[config.mk]
export PLATFORM = ihp-sg13g2
export DESIGN_NAME = pwm_capture
export DESIGN_NICKNAME = d
export VERILOG_FILES = /design/src/rtl/pwm_capture.sv
export SDC_FILE = /design/constraint.sdc
export NUM_CORES = 1
export LEC_CHECK = 0
export BUFFER_PORTS_ARGS = -buffer_cell sg13g2_buf_1
export CORE_MARGIN = 35
export CORE_UTILIZATION = 45
export CTS_CLUSTER_DIAMETER = 60
export DETAILED_ROUTE_END_ITERATION = 16
export PLACE_DENSITY = 0.65
export SKIP_CTS_REPAIR_TIMING = 1
export SYNTH_ARGS = -nofsm -noshare
export SYNTH_HDL_FRONTEND = slang
export SYNTH_SLANG_ARGS = --single-unit
[constraint.sdc]
create_clock -name clk -period 1.9 [get_ports clk]
set_input_delay 0.19 -clock clk [delete_from_list [all_inputs] [get_ports clk]]
set_output_delay 0.19 -clock clk [all_outputs]
set_load 0.005 [all_outputs]
[src/rtl/pwm_capture.sv]
// Input-capture peripheral: measures period and high time of up to four pins in clk cycles
// and exposes the results over the simple read/write/address peripheral bus.
module pwm_capture #(
  parameter int unsigned CHANNELS  = 2,
  parameter int unsigned CNT_WIDTH = 16
) (
  input  logic                clk,
  input  logic                reset,
  input  logic                read,
  input  logic                write,
  input  logic [31:0]         address,
  input  logic [31:0]         write_data,
  output logic [31:0]         read_data,
  output logic                response,
  input  logic [CHANNELS-1:0] capture_in
);

  localparam logic [1:0] StIdle = 2'd0;
  localparam logic [1:0] StArm  = 2'd1;
  localparam logic [1:0] StMeas = 2'd2;

  localparam logic [CNT_WIDTH-1:0] CntMax = '1;
  localparam logic [CNT_WIDTH-1:0] CntOne = CNT_WIDTH'(1);

  localparam logic [7:0] AddrCtrl   = 8'h00;
  localparam logic [7:0] AddrStatus = 8'h04;
  localparam logic [7:0] AddrLevel  = 8'h08;

  logic [7:0] addr;
  logic       ctrl_we;
  logic       status_we;

  logic [CHANNELS-1:0] sync1_q, sync1_d;
  logic [CHANNELS-1:0] sync2_q, sync2_d;
  logic [CHANNELS-1:0] prev_q, prev_d;
  logic [CHANNELS-1:0] rise;

  logic [CHANNELS-1:0] ctrl_q, ctrl_d;
  logic [CHANNELS-1:0] valid_q, valid_d;
  logic [CHANNELS-1:0] ovf_q, ovf_d;

  logic [CHANNELS-1:0][1:0]           state_q, state_d;
  logic [CHANNELS-1:0][CNT_WIDTH-1:0] cnt_q, cnt_d;
  logic [CHANNELS-1:0][CNT_WIDTH-1:0] hcnt_q, hcnt_d;
  logic [CHANNELS-1:0][CNT_WIDTH-1:0] period_q, period_d;
  logic [CHANNELS-1:0][CNT_WIDTH-1:0] high_q, high_d;

  // Only address[7:0] and the low data bits are decoded.
  logic unused_bus;
  assign unused_bus = ^{address[31:8], write_data};

  assign addr      = address[7:0];
  assign ctrl_we   = write && (addr == AddrCtrl);
  assign status_we = write && (addr == AddrStatus);
  assign response  = read | write;

  // rise is seen on the third edge after the pin changes.
  assign rise = sync2_q & ~prev_q;

  always_comb begin
    sync1_d  = capture_in;
    sync2_d  = sync1_q;
    prev_d   = sync2_q;
    ctrl_d   = ctrl_q;
    valid_d  = valid_q;
    ovf_d    = ovf_q;
    state_d  = state_q;
    cnt_d    = cnt_q;
    hcnt_d   = hcnt_q;
    period_d = period_q;
    high_d   = high_q;

    if (ctrl_we) begin
      ctrl_d = write_data[CHANNELS-1:0];
    end
    // Software clear first so that hardware sets below override it.
    if (status_we) begin
      valid_d = valid_q & ~write_data[CHANNELS-1:0];
      ovf_d   = ovf_q & ~write_data[8 +: CHANNELS];
    end

    for (int n = 0; n < int'(CHANNELS); n++) begin
      if (!ctrl_q[n]) begin
        state_d[n] = StIdle;
        cnt_d[n]   = '0;
        hcnt_d[n]  = '0;
      end else begin
        unique case (state_q[n])
          StIdle: begin
            state_d[n] = StArm;
          end
          StArm: begin
            if (rise[n]) begin
              cnt_d[n]   = CntOne;
              hcnt_d[n]  = CntOne;
              state_d[n] = StMeas;
            end
          end
          StMeas: begin
            if (rise[n]) begin
              period_d[n] = cnt_q[n];
              high_d[n]   = hcnt_q[n];
              valid_d[n]  = 1'b1;
              cnt_d[n]    = CntOne;
              hcnt_d[n]   = CntOne;
            end else begin
              if (cnt_q[n] != CntMax) begin
                cnt_d[n] = cnt_q[n] + CntOne;
              end
              if (sync2_q[n] && (hcnt_q[n] != CntMax)) begin
                hcnt_d[n] = hcnt_q[n] + CntOne;
              end
            end
            if (cnt_q[n] == CntMax) begin
              ovf_d[n] = 1'b1;
            end
          end
          default: begin
            state_d[n] = StIdle;
          end
        endcase
      end
    end
  end

  always_ff @(posedge clk) begin
    if (reset) begin
      sync1_q  <= '0;
      sync2_q  <= '0;
      prev_q   <= '0;
      ctrl_q   <= '0;
      valid_q  <= '0;
      ovf_q    <= '0;
      state_q  <= '0;
      cnt_q    <= '0;
      hcnt_q   <= '0;
      period_q <= '0;
      high_q   <= '0;
    end else begin
      sync1_q  <= sync1_d;
      sync2_q  <= sync2_d;
      prev_q   <= prev_d;
      ctrl_q   <= ctrl_d;
      valid_q  <= valid_d;
      ovf_q    <= ovf_d;
      state_q  <= state_d;
      cnt_q    <= cnt_d;
      hcnt_q   <= hcnt_d;
      period_q <= period_d;
      high_q   <= high_d;
    end
  end

  always_comb begin
    read_data = '0;
    if (read) begin
      if (addr == AddrCtrl) begin
        read_data[CHANNELS-1:0] = ctrl_q;
      end else if (addr == AddrStatus) begin
        read_data[CHANNELS-1:0]   = valid_q;
        read_data[8 +: CHANNELS]  = ovf_q;
      end else if (addr == AddrLevel) begin
        read_data[CHANNELS-1:0] = sync2_q;
      end
      for (int n = 0; n < int'(CHANNELS); n++) begin
        if (addr == 8'(16 + 8 * n)) begin
          read_data[CNT_WIDTH-1:0] = period_q[n];
        end
        if (addr == 8'(20 + 8 * n)) begin
          read_data[CNT_WIDTH-1:0] = high_q[n];
        end
      end
    end
  end

endmodule

[Word level (Yosys, flattened, before mapping)]
Cells that the tools add are included.
Storage, ports and cells
  output and inout port bits: 33
  input bits: 70
  word-level logic and storage cells: 114
  register bits after elaboration: 144
Cells by class
  reductions and logical operators: 19
  bitwise logic cells: 11
  multiplexer cells: 42
  add/subtract/negate cells: 4
  equality and inequality tests: 22
Operators with widths (count)
  two-way mux 16 bit: 15
  one-hot mux 16 bit (2 select lines): 4
  adder 16 x 1 -> 16 bit, second input constant: 4
  != test 16 bit, second input constant: 4
  == test 16 bit, second input constant: 2
  == test 8 x 5 -> 1 bit, second input constant: 4
  two-way mux 2 bit: 9
  AND reduction 3 bit: 6
  two-way mux 1 bit: 12
  != test 3 bit, second input constant: 4
  one-hot mux 2 bit (3 select lines): 2
  == test 8 x 3 -> 1 bit, second input constant: 1
  == test 8 x 4 -> 1 bit, second input constant: 1
  zero test 8 bit: 1
  bitwise AND 2 bit: 3
  NOT 2 bit: 3
  == test 2 x 1 -> 1 bit, second input constant: 2
  == test 2 bit, second input constant: 2
  logical AND 1 bit: 4
  zero test 2 bit: 2
  != test 2 bit, second input constant: 2
  NOT 1 bit: 4
  AND reduction 2 bit: 2
  nonzero test 2 bit: 2
  2 further kinds: 3

[Depth between registers and ports, before layout]
Gate-level depths: netlist of run 1.
  depth in word-level cells: 9
  gate-level depth with buffers: 9
  mapped depth without buffers: 5

[Least setup slack after synthesis of run 1]
Ideal clock, no wire load.
  path kind: register to register
  start: register hcnt_q[0] in the netlist's numbering
  end: register hcnt_q[11] in the netlist's numbering
  buffers on the path: 4
  required time: 1.775 ns
  cell stages (with the launch flop): 10
  library setup time: 0.125 ns
  slack: 0.680 ns
  clock period less this slack: 1.220 ns
  data arrival time: 1.094 ns
  path through: dfrbpq_1 > buf_16 > nand3_1 > buf_4 > nor4_2 > a221oi_1 > buf_4 > buf_16 > nand2b_1 > a21oi_2
On the way
  cells in the longest elaborated chain, start to end: 4
  elaborated cells between the ends (all ways): 8
  classes of those cells: add/sub (1); eq/ne (2); mux (3); reduce/logical (2)
Ends and longest elaborated chain
  start: declaration: line 44  | logic [CHANNELS-1:0][CNT_WIDTH-1:0] hcnt_q, hcnt_d;
  start signal: assignment: line 148  | hcnt_q <= hcnt_d;
  adder 16 x 1 -> 16 bit or != test 16 bit (tied branches): line 111, 110
  two-way mux 16 bit or logical AND 1 bit (tied branches): line 110  | if (sync2_q[n] && (hcnt_q[n] != CntMax)) begin
  two-way mux 16 bit or != test 3 bit (tied branches)
  one-hot mux 16 bit (2 select lines) or AND reduction 3 bit (tied branches)
Several ways; a longest one is shown, not always the timed one. The select of a mux whose other input is x is not followed.
A chain may end at the register's enable or synchronous reset.

[Final worst setup path of run 1]
  start: input address[5]
  end: output read_data[7]
On the way
  cells in the longest elaborated chain, start to end: 6
  elaborated cells between the ends (all ways): 9
  classes of those cells: eq/ne (4); mux (5)
Ends and longest elaborated chain
  start: declaration: line 11  | input logic [31:0] address,
  == test 8 x 5 -> 1 bit: line 166  | if (addr == 8'(16 + 8 * n)) begin
  two-way mux 16 bit: line 166
  two-way mux 16 bit: line 169  | if (addr == 8'(20 + 8 * n)) begin
  two-way mux 16 bit: line 166
  two-way mux 16 bit (*): line 169
  two-way mux 16 bit (*): line 156  | if (read) begin
  end: declaration: line 13  | output logic [31:0] read_data,
Every way passes the cells marked *; elsewhere a longest branch is shown, timed or not.

==> results of run 1 <==
metrics by stage:
step / instance area [sq um] / std cells / util, % / hold slack [ns]
2_1_floorplan: 16610 / 1176 / - / 0.2464
3_3_place_gp: 16110 / 1159 / 47.92 / 0.2502
3_5_place_dp: 16110 / 1159 / 47.92 / 0.2497
4_1_cts: 17700 / 1224 / 52.66 / -0.06009
5_1_grt: 17730 / 1226 / 52.75 / 0.08367
6_report: 17730 / 1226 / 52.75 / 0.1102
how the worst max path moves through the flow:
stage / start / slack (ns) / to
after detailed placement: address[5] / 0.31 / read_data[7]
after global routing: hcnt_q[11] / 0.17 / hcnt_q[8]
final: address[5] / 0.29 / read_data[7]
after CTS: address[5] / 0.31 / read_data[7]
after global placement: address[5] / 0.35 / read_data[4]
after floorplan: hcnt_q[0] / 0.68 / hcnt_q[11]
power groups by stage:
stage	clock, mW	sequential [mW]	combinational (mW)
final	3.62	4.12	0.118
after global routing	3.82	4.11	0.135
after CTS	3.66	4.11	0.109
after detailed placement	0	4.15	0.108
after global placement	0	4.15	0.107
after floorplan	0	4.15	0.0896
tightest hold or removal path: stages:
cell     delay, ns
buf_1         0.06
mux2_1        0.12
nor2b_1       0.07
kinds of logic after synthesis:
family,count (synthesis),share of synthesized area [%]
other cells,2,0.09389
flops,144,45.63
buf+inv,162,9.858
simple gates,462,27.15
mux,22,2.840
compound gates,226,14.43
metal layers:
layer / share of wire (%) / vias to the layer above
Metal1: - / 3849
Metal2: 52 / 3291
Metal3: 45 / 151
Metal4: 2.8 / 0
Metal5: 0 / -
cell type report:
type / instances / area, sq um
fill: 1950 / 15880
clock buffer: 49 / 1504
clock inverter: 16 / 87.09
sequential: 144 / 7054
timing repair buffer: 119 / 907.2
inverter: 28 / 152.4
multi-input combinational: 710 / 6868
tie: 160 / 1161
layout by cell type, fill, tap and decap left out, types with 3 or more instances in the layout:
cell type,instances
buf_16,16
nand4_1,37
or3_1,4
tielo,16
nor2_1,40
a21o_1,4
and2_1,17
nor4_1,6
nand3_1,37
a21oi_2,6
mux2_1,20
nor3_1,20
a22oi_1,20
or2_1,7
a221oi_1,17
buf_8,33
tiehi,144
inv_1,44
nor3_2,11
and4_1,15
a21oi_1,131
buf_1,112
o21ai_1,47
nor4_2,5
nand3b_1,3
buf_4,3
nand2b_1,22
nand2_1,187
and3_1,22
nor2b_1,27
dfrbpq_1,144
registers in the layout, indices dropped and copies added, names as in the netlist:
register,cells
ovf_q,2
valid_q,2
hcnt_q,32
period_q,32
ctrl_q,2
cnt_q,32
prev_q,2
prev_d,2
state_q,4
high_q,32
sync1_q,2
==> impl_metrics.csv, run 1 <==
group,metric,value,unit
outcome,status,"complete, but fails checks",
outcome,violations,"fanout limit",
grt,grt_use_metal2,15.27,%
grt,grt_pass1_wl,48100,um
drt,first_iter_violations,363,
clock_network,cts_tree,"built",
sta,fmax,621.6,MHz
drt,ant_nets,0,
floorplan,die_w,255.4,um
job,drv_cap,0,
drt,wl_metal2,15960,um
synth,yosys.area.top_type_share,45.63,%
floorplan,ios,103,
synth,synth_warnings,1,
clock_network,clk_pin_slew_worst_paths,0.02,ns
drt,drt_pass1_iterations,5,
synth,synth_ff_type,"dfrbpq_1",
clock_network,worstSkewPairLatency,0.37,ns
placed_design,pre_cts_ws,0.3071,ns
grt,busiest_layer,"Metal2",
sta,finalWorstSetupSlack,0.2911,ns
drt,route.metal4.wl,847,um
power,power.density,442.6,nW/um^2
floorplan,die_y,255.4,um
power,ir_worst_vdd,13630,uV
sta,drv_fanout,1,
synth,yosys_register_bits,144,
worst_setup_path,crit_top_cell,"buf_1",
worst_setup_path,r2r_setup_slack,0.35,ns
worst_setup_path,slowest_stage,"nor4_2",
placed_design,gp_congestion,0.5153,
worst_setup_path,r2r_cells,6,
floorplan,dieArea,65210,sq um
synth,synth_commonest_cells,"187 x nand2_1, 144 x dfrbpq_1, 131 x a21oi_1, 73 x buf_1, 47 x o21ai_1",
sta,tightest_slew,0.5315,ns
grt,first_global_vias,7348,
power,p_switching,1.186,mW
floorplan,core,33620,sq um
sta,finalCriticalPeriod,1.609,ns
synth,synth_most_common_cell,"nand2_1",
worst_setup_path,path_max_fanout,8,
grt,grt_util_metal4,0.03919,%
worst_setup_path,crit_family,"simple AND/OR/NAND/NOR gates",
sta,finalSetupViolCount,0,
power,cellLeakagePower,1061,nW
clock_network,cts_buffers,49,
drt,routed_wl,30590,um
power,netSwitchingFraction,15.11,%
cells_and_area,syn2layout_area_growth,14.70,%
sta,fin_setup_tns,0,ns
synth,ys_types,36,
worst_setup_path,cp_slowest_stage_delay,0.29,ns
grt,grt_max_degree,17,
worst_setup_path,arrival,1.42,ns
hold_path,hold_end,"ctrl_q[0]",
drt,vias,7291,
cells_and_area,drive_gt1_share,6.362,%
clock_network,htreeDepth,5,
placed_design,dp_hpwl,23700,um
grt,metal3_usage,10.06,%
placed_design,port-buffer-count,34,
hold_path,hold_class,"in -> reg",
power,combPwrFrac,1.5,%
worst_setup_path,cp.required,1.71,ns
power,power,7.849,mW
sta,slew_violations,0,
grt,overflow,0,
worst_setup_path,reg2reg_from,"hcnt_q[10]",
power,intPower,6.662,mW
floorplan,taps,0,
worst_setup_path,worst-setup-path-type,"in -> out",
clock_network,cts_buffer_depth,3,
power,p_seq_share,52.4,%
worst_setup_path,start_kind,"input pin",
cells_and_area,fin_nets,1282,
drt,post_drt_wl_per_cell,24.95,um
synth,synth.yosys.seq_area_share,45.63,%
clock_network,cts.sink_count,144,
sta,skew,0.006849,ns
grt,antenna_found_initial,0,
drt,viasPerCell,5.947,
power,clockPowerShare,46.1,%
worst_setup_path,path_buf_inv,3,
clock_network,cts_root_buf,"buf_8",
floorplan,rows,48,
cells_and_area,diodes,0,
synth,synth_area_leaders,"dfrbpq_1 46%, nand2_1 8.8%, a21oi_1 7.7%",
floorplan,start_util,45.99,%
grt,grt_use_total,6.215,%
worst_setup_path,crit_path_end_kind,"output pin",
sta,min_period_over_period,84.68,%
synth,syn_area_per_cell,15.19,sq um
sta,relSlewSlack,78.80,%
drt,drc,0,
worst_setup_path,r2r_end,"hcnt_q[1]",
synth,synthCells,1018,
worst_setup_path,cp.depth,7,
worst_setup_path,cp_cell_sequence,"buf_1, or3_1, nor4_2, nand2_1, buf_1, a21oi_1, buf_1",
drt,dr_wl_metal3,13790,um
hold_path,min_path_cells,3,
hold_path,hp-start,"write_data[0]",
synth,synth_largest_area_cell,"dfrbpq_1",
synth,syn-cell-area,15460,sq um
sta,finalHoldViolations,0,
sta,rsz0062_at_grt,"no",
Note: power is estimated with default switching activity, not from simulation.
==> run 2, diff against run 1 <==
==> constraint.sdc (replaced) <==
create_clock -name clk -period 1.6 [get_ports clk]
set_input_delay 0.16 -clock clk [delete_from_list [all_inputs] [get_ports clk]]
set_output_delay 0.16 -clock clk [all_outputs]
set_load 0.005 [all_outputs]
==> impl_metrics.csv, run 2 (synthesis gave the netlist of run 1 again) <==
group,metric,value,unit
drt,ant_nets,0,
grt,grt_max_degree,17,
drt,first_iter_violations,399,
worst_setup_path,r2r_setup_slack,0.14,ns
clock_network,cts_tree,"built",
floorplan,ios,103,
cells_and_area,syn2layout_area_growth,16.64,%
power,power.density,518.9,nW/um^2
power,ir_worst_vdd,12270,uV
drt,drc,0,
worst_setup_path,setup.worst_path.start,"cnt_q[18]",
power,cellLeakagePower,1047,nW
cells_and_area,final_cell_mix,"187 x nand2_1, 144 x tiehi, 143 x dfrbpq_1",
worst_setup_path,r2r_cells,5,
clock_network,cts_buffers,49,
clock_network,cts_root_buf,"buf_8",
power,clockPowerShare,46.3,%
cells_and_area,filler_cell_count,1927,
worst_setup_path,r2r_end,"cnt_q[17]",
power,p_seq_share,52.2,%
drt,post_drt_wl_per_cell,24.69,um
worst_setup_path,arrival,1.69,ns
worst_setup_path,reg2reg_from,"cnt_q[18]",
worst_setup_path,cp_slowest_stage_delay,0.39,ns
job,drv_cap,0,
floorplan,taps,0,
cells_and_area,multi_input_area,6868,sq um
grt,grt_pass1_wl,49180,um
clock_network,cts.sink_count,144,
power,p_switching,1.443,mW
worst_setup_path,worstSetupEndpoint,"cnt_q[17]",
floorplan,die_w,255.4,um
cells_and_area,fin_nets,1314,
drt,routed_wl,31060,um
placed_design,gp_congestion,0.5075,
sta,relSlewSlack,83.12,%
worst_setup_path,cp_cell_sequence,"and4_1, nand4_1, o21ai_1, a21oi_1, nor3_1",
drt,drt_pass1_iterations,5,
drt,viasPerCell,5.773,
cells_and_area,layout_commonest_cell,"nand2_1",
grt,overflow,0,
placed_design,dp_hpwl,24450,um
hold_path,hold_class,"in -> reg",
floorplan,start_util,45.99,%
worst_setup_path,crit_family,"simple AND/OR/NAND/NOR gates",
sta,drv_fanout,1,
worst_setup_path,start_kind,"register",
worst_setup_path,cp.required,1.83,ns
grt,antenna_found_initial,0,
cells_and_area,fin_util,53.64,%
sta,finalHoldViolations,0,
sta,tightest_slew,0.4231,ns
sta,rsz0062_at_grt,"no",
worst_setup_path,path_buf_inv,0,
grt,grt_use_total,6.347,%
power,netSwitchingFraction,15.42,%
outcome,status,"complete, but fails checks",
floorplan,core,33620,sq um
grt,first_global_vias,7582,
cells_and_area,seqCellArea,7056,sq um
floorplan,rows,48,
power,intPower,7.914,mW
clock_network,htreeDepth,5,
clock_network,clk_pin_slew_worst_paths,0.03,ns
worst_setup_path,slowest_stage,"o21ai_1",
sta,finalSetupViolCount,0,
worst_setup_path,worst-setup-path-type,"reg -> reg",
sta,finalCriticalPeriod,1.458,ns
placed_design,port-buffer-count,34,
clock_network,cts_buffer_depth,3,
worst_setup_path,cp.depth,5,
sta,fin_setup_tns,0,ns
power,combPwrFrac,1.5,%
clock_network,worstSkewPairLatency,0.37,ns
worst_setup_path,crit_path_end_kind,"register",
sta,skew,0.005677,ns
sta,min_period_over_period,91.13,%
sta,slew_violations,0,
cells_and_area,drive_gt1_share,7.472,%
outcome,violations,"fanout limit",
sta,fmax,685.8,MHz
worst_setup_path,path_max_fanout,7,
drt,vias,7262,
cells_and_area,diodes,0,
floorplan,die_y,255.4,um
floorplan,dieArea,65210,sq um
==> run 2: cell types whose count changed in the layout (fill, tap and decap cells not counted), sizes merged <==
| cell | change |
|---|---|
| buf | +32 |
==> run 2: power by group through the flow <==
stage	clock, mW	combinational [mW]	sequential (mW)
global placement	0	0.130	4.93
CTS	4.37	0.132	4.88
global route	4.56	0.163	4.88
finish	4.33	0.142	4.89
detailed placement	0	0.131	4.93
floorplan	0	0.106	4.92
==> run 2: worst min-delay path by stage <==
stage                 endpoint          start  depth (start not counted)  slack [ns]
floorplan            prev_d[0]     sync1_q[0]                          1        0.25
global placement     prev_d[1]     sync1_q[1]                          1        0.25
detailed placement   prev_d[1]     sync1_q[1]                          1        0.25
CTS                 sync1_q[0]  capture_in[0]                          2       -0.08
global route         ctrl_q[0]  write_data[0]                          3        0.05
finish               prev_q[0]          reset                          2        0.06
==> run 2: worst register-to-register path: cells and delay by family, from the launching register on <==
kind / cells / stage delay (ns)
DFF: 1 / 0.23
AOI/OAI and AO/OA: 2 / 0.52
and+or+nand+nor: 3 / 0.58
==> run 2: layout make-up <==
cell class / instances / share of cell area, %
Clock buffer: 49 / 8.341
Clock inverter: 16 / 0.4829
Inverter: 28 / 0.8452
Multi-Input combinational cell: 710 / 38.08
Sequential cell: 144 / 39.13
Tie cell: 160 / 6.439
Timing Repair Buffer: 151 / 6.681
==> run 2: layer usage <==
metal / GRT usage (%) / routed length (um) / vias to the layer above
Metal1: - / - / 3912
Metal2: 15.24 / 15960 / 3219
Metal3: 10.53 / 14230 / 131
Metal4: 0.07185 / 876 / 0
Metal5: 0 / 0 / -
==> run 2: metrics by stage <==
stage / worst slack (ns) / total power, mW / cells / cell area (sq um) / hold WS (ns)
2_1_floorplan: 0.3805 / 5.030 / 1176 / 16610 / 0.2464
3_3_place_gp: 0.1526 / 5.056 / 1189 / 16390 / 0.2495
3_5_place_dp: 0.08885 / 5.057 / 1189 / 16390 / 0.2514
4_1_cts: 0.06548 / 9.388 / 1254 / 17980 / -0.08414
5_1_grt: 0.02299 / 9.609 / 1258 / 18030 / 0.05493
6_report: 0.1419 / 9.358 / 1258 / 18030 / 0.06387
==> run 3, diff against run 2 <==
--- a/config.mk
+++ b/config.mk
@@ -10,7 +10,7 @@
 export CORE_UTILIZATION = 45
 export CTS_CLUSTER_DIAMETER = 60
 export DETAILED_ROUTE_END_ITERATION = 16
-export PLACE_DENSITY = 0.65
+export PLACE_DENSITY = 0.76
 export SKIP_CTS_REPAIR_TIMING = 1
 export SYNTH_ARGS = -nofsm -noshare
 export SYNTH_HDL_FRONTEND = slang
==> impl_metrics.csv, run 3 (synthesis gave the netlist of run 1 again) <==
group,metric,value,unit
outcome,status,"complete, but fails checks",
outcome,violations,"fanout limit",
drt,drc,0,
hold_path,hp-start,"reset",
worst_setup_path,worst-setup-path-type,"reg -> reg",
sta,finalCriticalPeriod,1.477,ns
floorplan,die_w,255.4,um
floorplan,rows,48,
sta,drv_fanout,1,
drt,viasPerCell,6.014,
hold_path,hold_class,"in -> reg",
clock_network,cts_tree,"built",
grt,overflow,0,
grt,antenna_found_initial,0,
hold_path,hold_end,"sync1_q[1]",
clock_network,cts_root_buf,"buf_8",
cells_and_area,drive_gt1_share,7.183,%
cells_and_area,multi_input_area,6868,sq um
placed_design,gp_congestion,0.5105,
cells_and_area,final_cell_mix,"187 x nand2_1, 144 x dfrbpq_1, 144 x tiehi",
floorplan,dieArea,65210,sq um
cells_and_area,fin_util,53.44,%
sta,finalHoldViolations,0,
clock_network,worstSkewPairLatency,0.37,ns
power,power.density,520.1,nW/um^2
cells_and_area,seqCellArea,7054,sq um
power,ir_worst_vdd,8130,uV
placed_design,dp_hpwl,24100,um
grt,grt_use_total,6.286,%
drt,first_iter_violations,464,
clock_network,clk_pin_slew_worst_paths,0.03,ns
sta,min_period_over_period,92.33,%
worst_setup_path,cp.required,1.83,ns
drt,post_drt_wl_per_cell,24.65,um
clock_network,cts_buffers,49,
drt,drt_pass1_iterations,5,
worst_setup_path,crit_path_end_kind,"register",
floorplan,taps,0,
sta,fmax,676.9,MHz
clock_network,cts_buffer_depth,3,
cells_and_area,fin_nets,1309,
sta,tightest_slew,0.3724,ns
grt,grt_pass1_wl,49150,um
placed_design,placedCellCount,1186,
sta,skew,0.009348,ns
worst_setup_path,path_max_fanout,7,
floorplan,start_util,45.99,%
drt,vias,7535,
power,cellLeakagePower,1059,nW
clock_network,cts.sink_count,144,
placed_design,port-buffer-count,34,
clock_network,htreeDepth,5,
floorplan,die_y,255.4,um
sta,finalSetupViolCount,0,
worst_setup_path,reg2reg_from,"cnt_q[16]",
worst_setup_path,arrival,1.71,ns
grt,grt_max_degree,17,
worst_setup_path,start_kind,"register",
worst_setup_path,r2r_cells,5,
cells_and_area,layoutNonFillerInstCount,1253,
cells_and_area,diodes,0,
worst_setup_path,r2r_end,"cnt_q[17]",
grt,first_global_vias,7537,
cells_and_area,filler_cell_count,1890,
worst_setup_path,r2r_setup_slack,0.12,ns
sta,fin_setup_tns,0,ns
floorplan,core,33620,sq um
sta,slew_violations,0,
drt,routed_wl,30890,um
floorplan,ios,103,
cells_and_area,layout_commonest_cell,"nand2_1",
sta,relSlewSlack,85.15,%
job,drv_cap,0,
hold_path,min_path_cells,2,
cells_and_area,syn2layout_area_growth,16.21,%
sta,rsz0062_at_grt,"no",
drt,ant_nets,0,
-- run 3: cell count changes in the layout (fill, tap and decap cells not counted) --
cell	previous run	this run
buf_2	15	13
dfrbpq_1	143	144
buf_1	129	127
buf_4	2	3
buf_8	36	34
dfrbpq_2	1	0
-- run 3: per-layer routing --
metal | part of all wire (%) | up-vias | routed length (um) | GRT usage, %
Metal1 | - | 3900 | - | -
Metal4 | 4.8 | 0 | 1472 | 0.2025
Metal3 | 43 | 236 | 13220 | 9.761
Metal2 | 52 | 3399 | 16200 | 15.80
Metal5 | 0 | - | 0 | 0
-- run 3: final cells by class --
class                           count  area share [%]
Sequential cell                   144           39.26
Multi-Input combinational cell    710           38.22
Clock buffer                       49           8.372
Tie cell                          160           6.463
Timing Repair Buffer              146           6.342
Inverter                           28          0.8483
Clock inverter                     16          0.4848
-- run 3: worst max path at each step --
stage	endpoint	cells past startpoint	startpoint	slack, ns
2_1_floorplan	hcnt_q[11]	9	hcnt_q[0]	0.38
3_3_place_gp	read_data[5]	7	address[5]	0.17
3_5_place_dp	read_data[12]	7	address[5]	0.16
4_1_cts	read_data[0]	6	prev_d[0]	0.12
5_1_grt	cnt_q[17]	5	cnt_q[16]	0.01
6_report	cnt_q[17]	5	cnt_q[16]	0.12
-- run 3: critical path, cell delays in order (launching register included) --
cell and delay (ns):
dfrbpq_1 0.24, and4_1 0.26, nand4_1 0.21, o21ai_1 0.37
a21oi_1 0.13, nor3_1 0.13
-- run 3: metrics by stage --
step                power [mW]  setup WS [ns]  cell area, sq um  hold slack (ns)
global route             9.572        0.01327             17970          0.07515
detailed placement       5.056         0.1604             16340           0.2495
finish                   9.345         0.1227             17970          0.06557
floorplan                5.030         0.3805             16610           0.2464
CTS                      9.365         0.1156             17930         -0.08653
global placement         5.054         0.1732             16340           0.2496
-- run 3: power by group --
group | internal (mW) | switching [mW]
Sequential | 4.88 | 0.00265
Clock | 2.99 | 1.32
Combinational | 0.0379 | 0.105
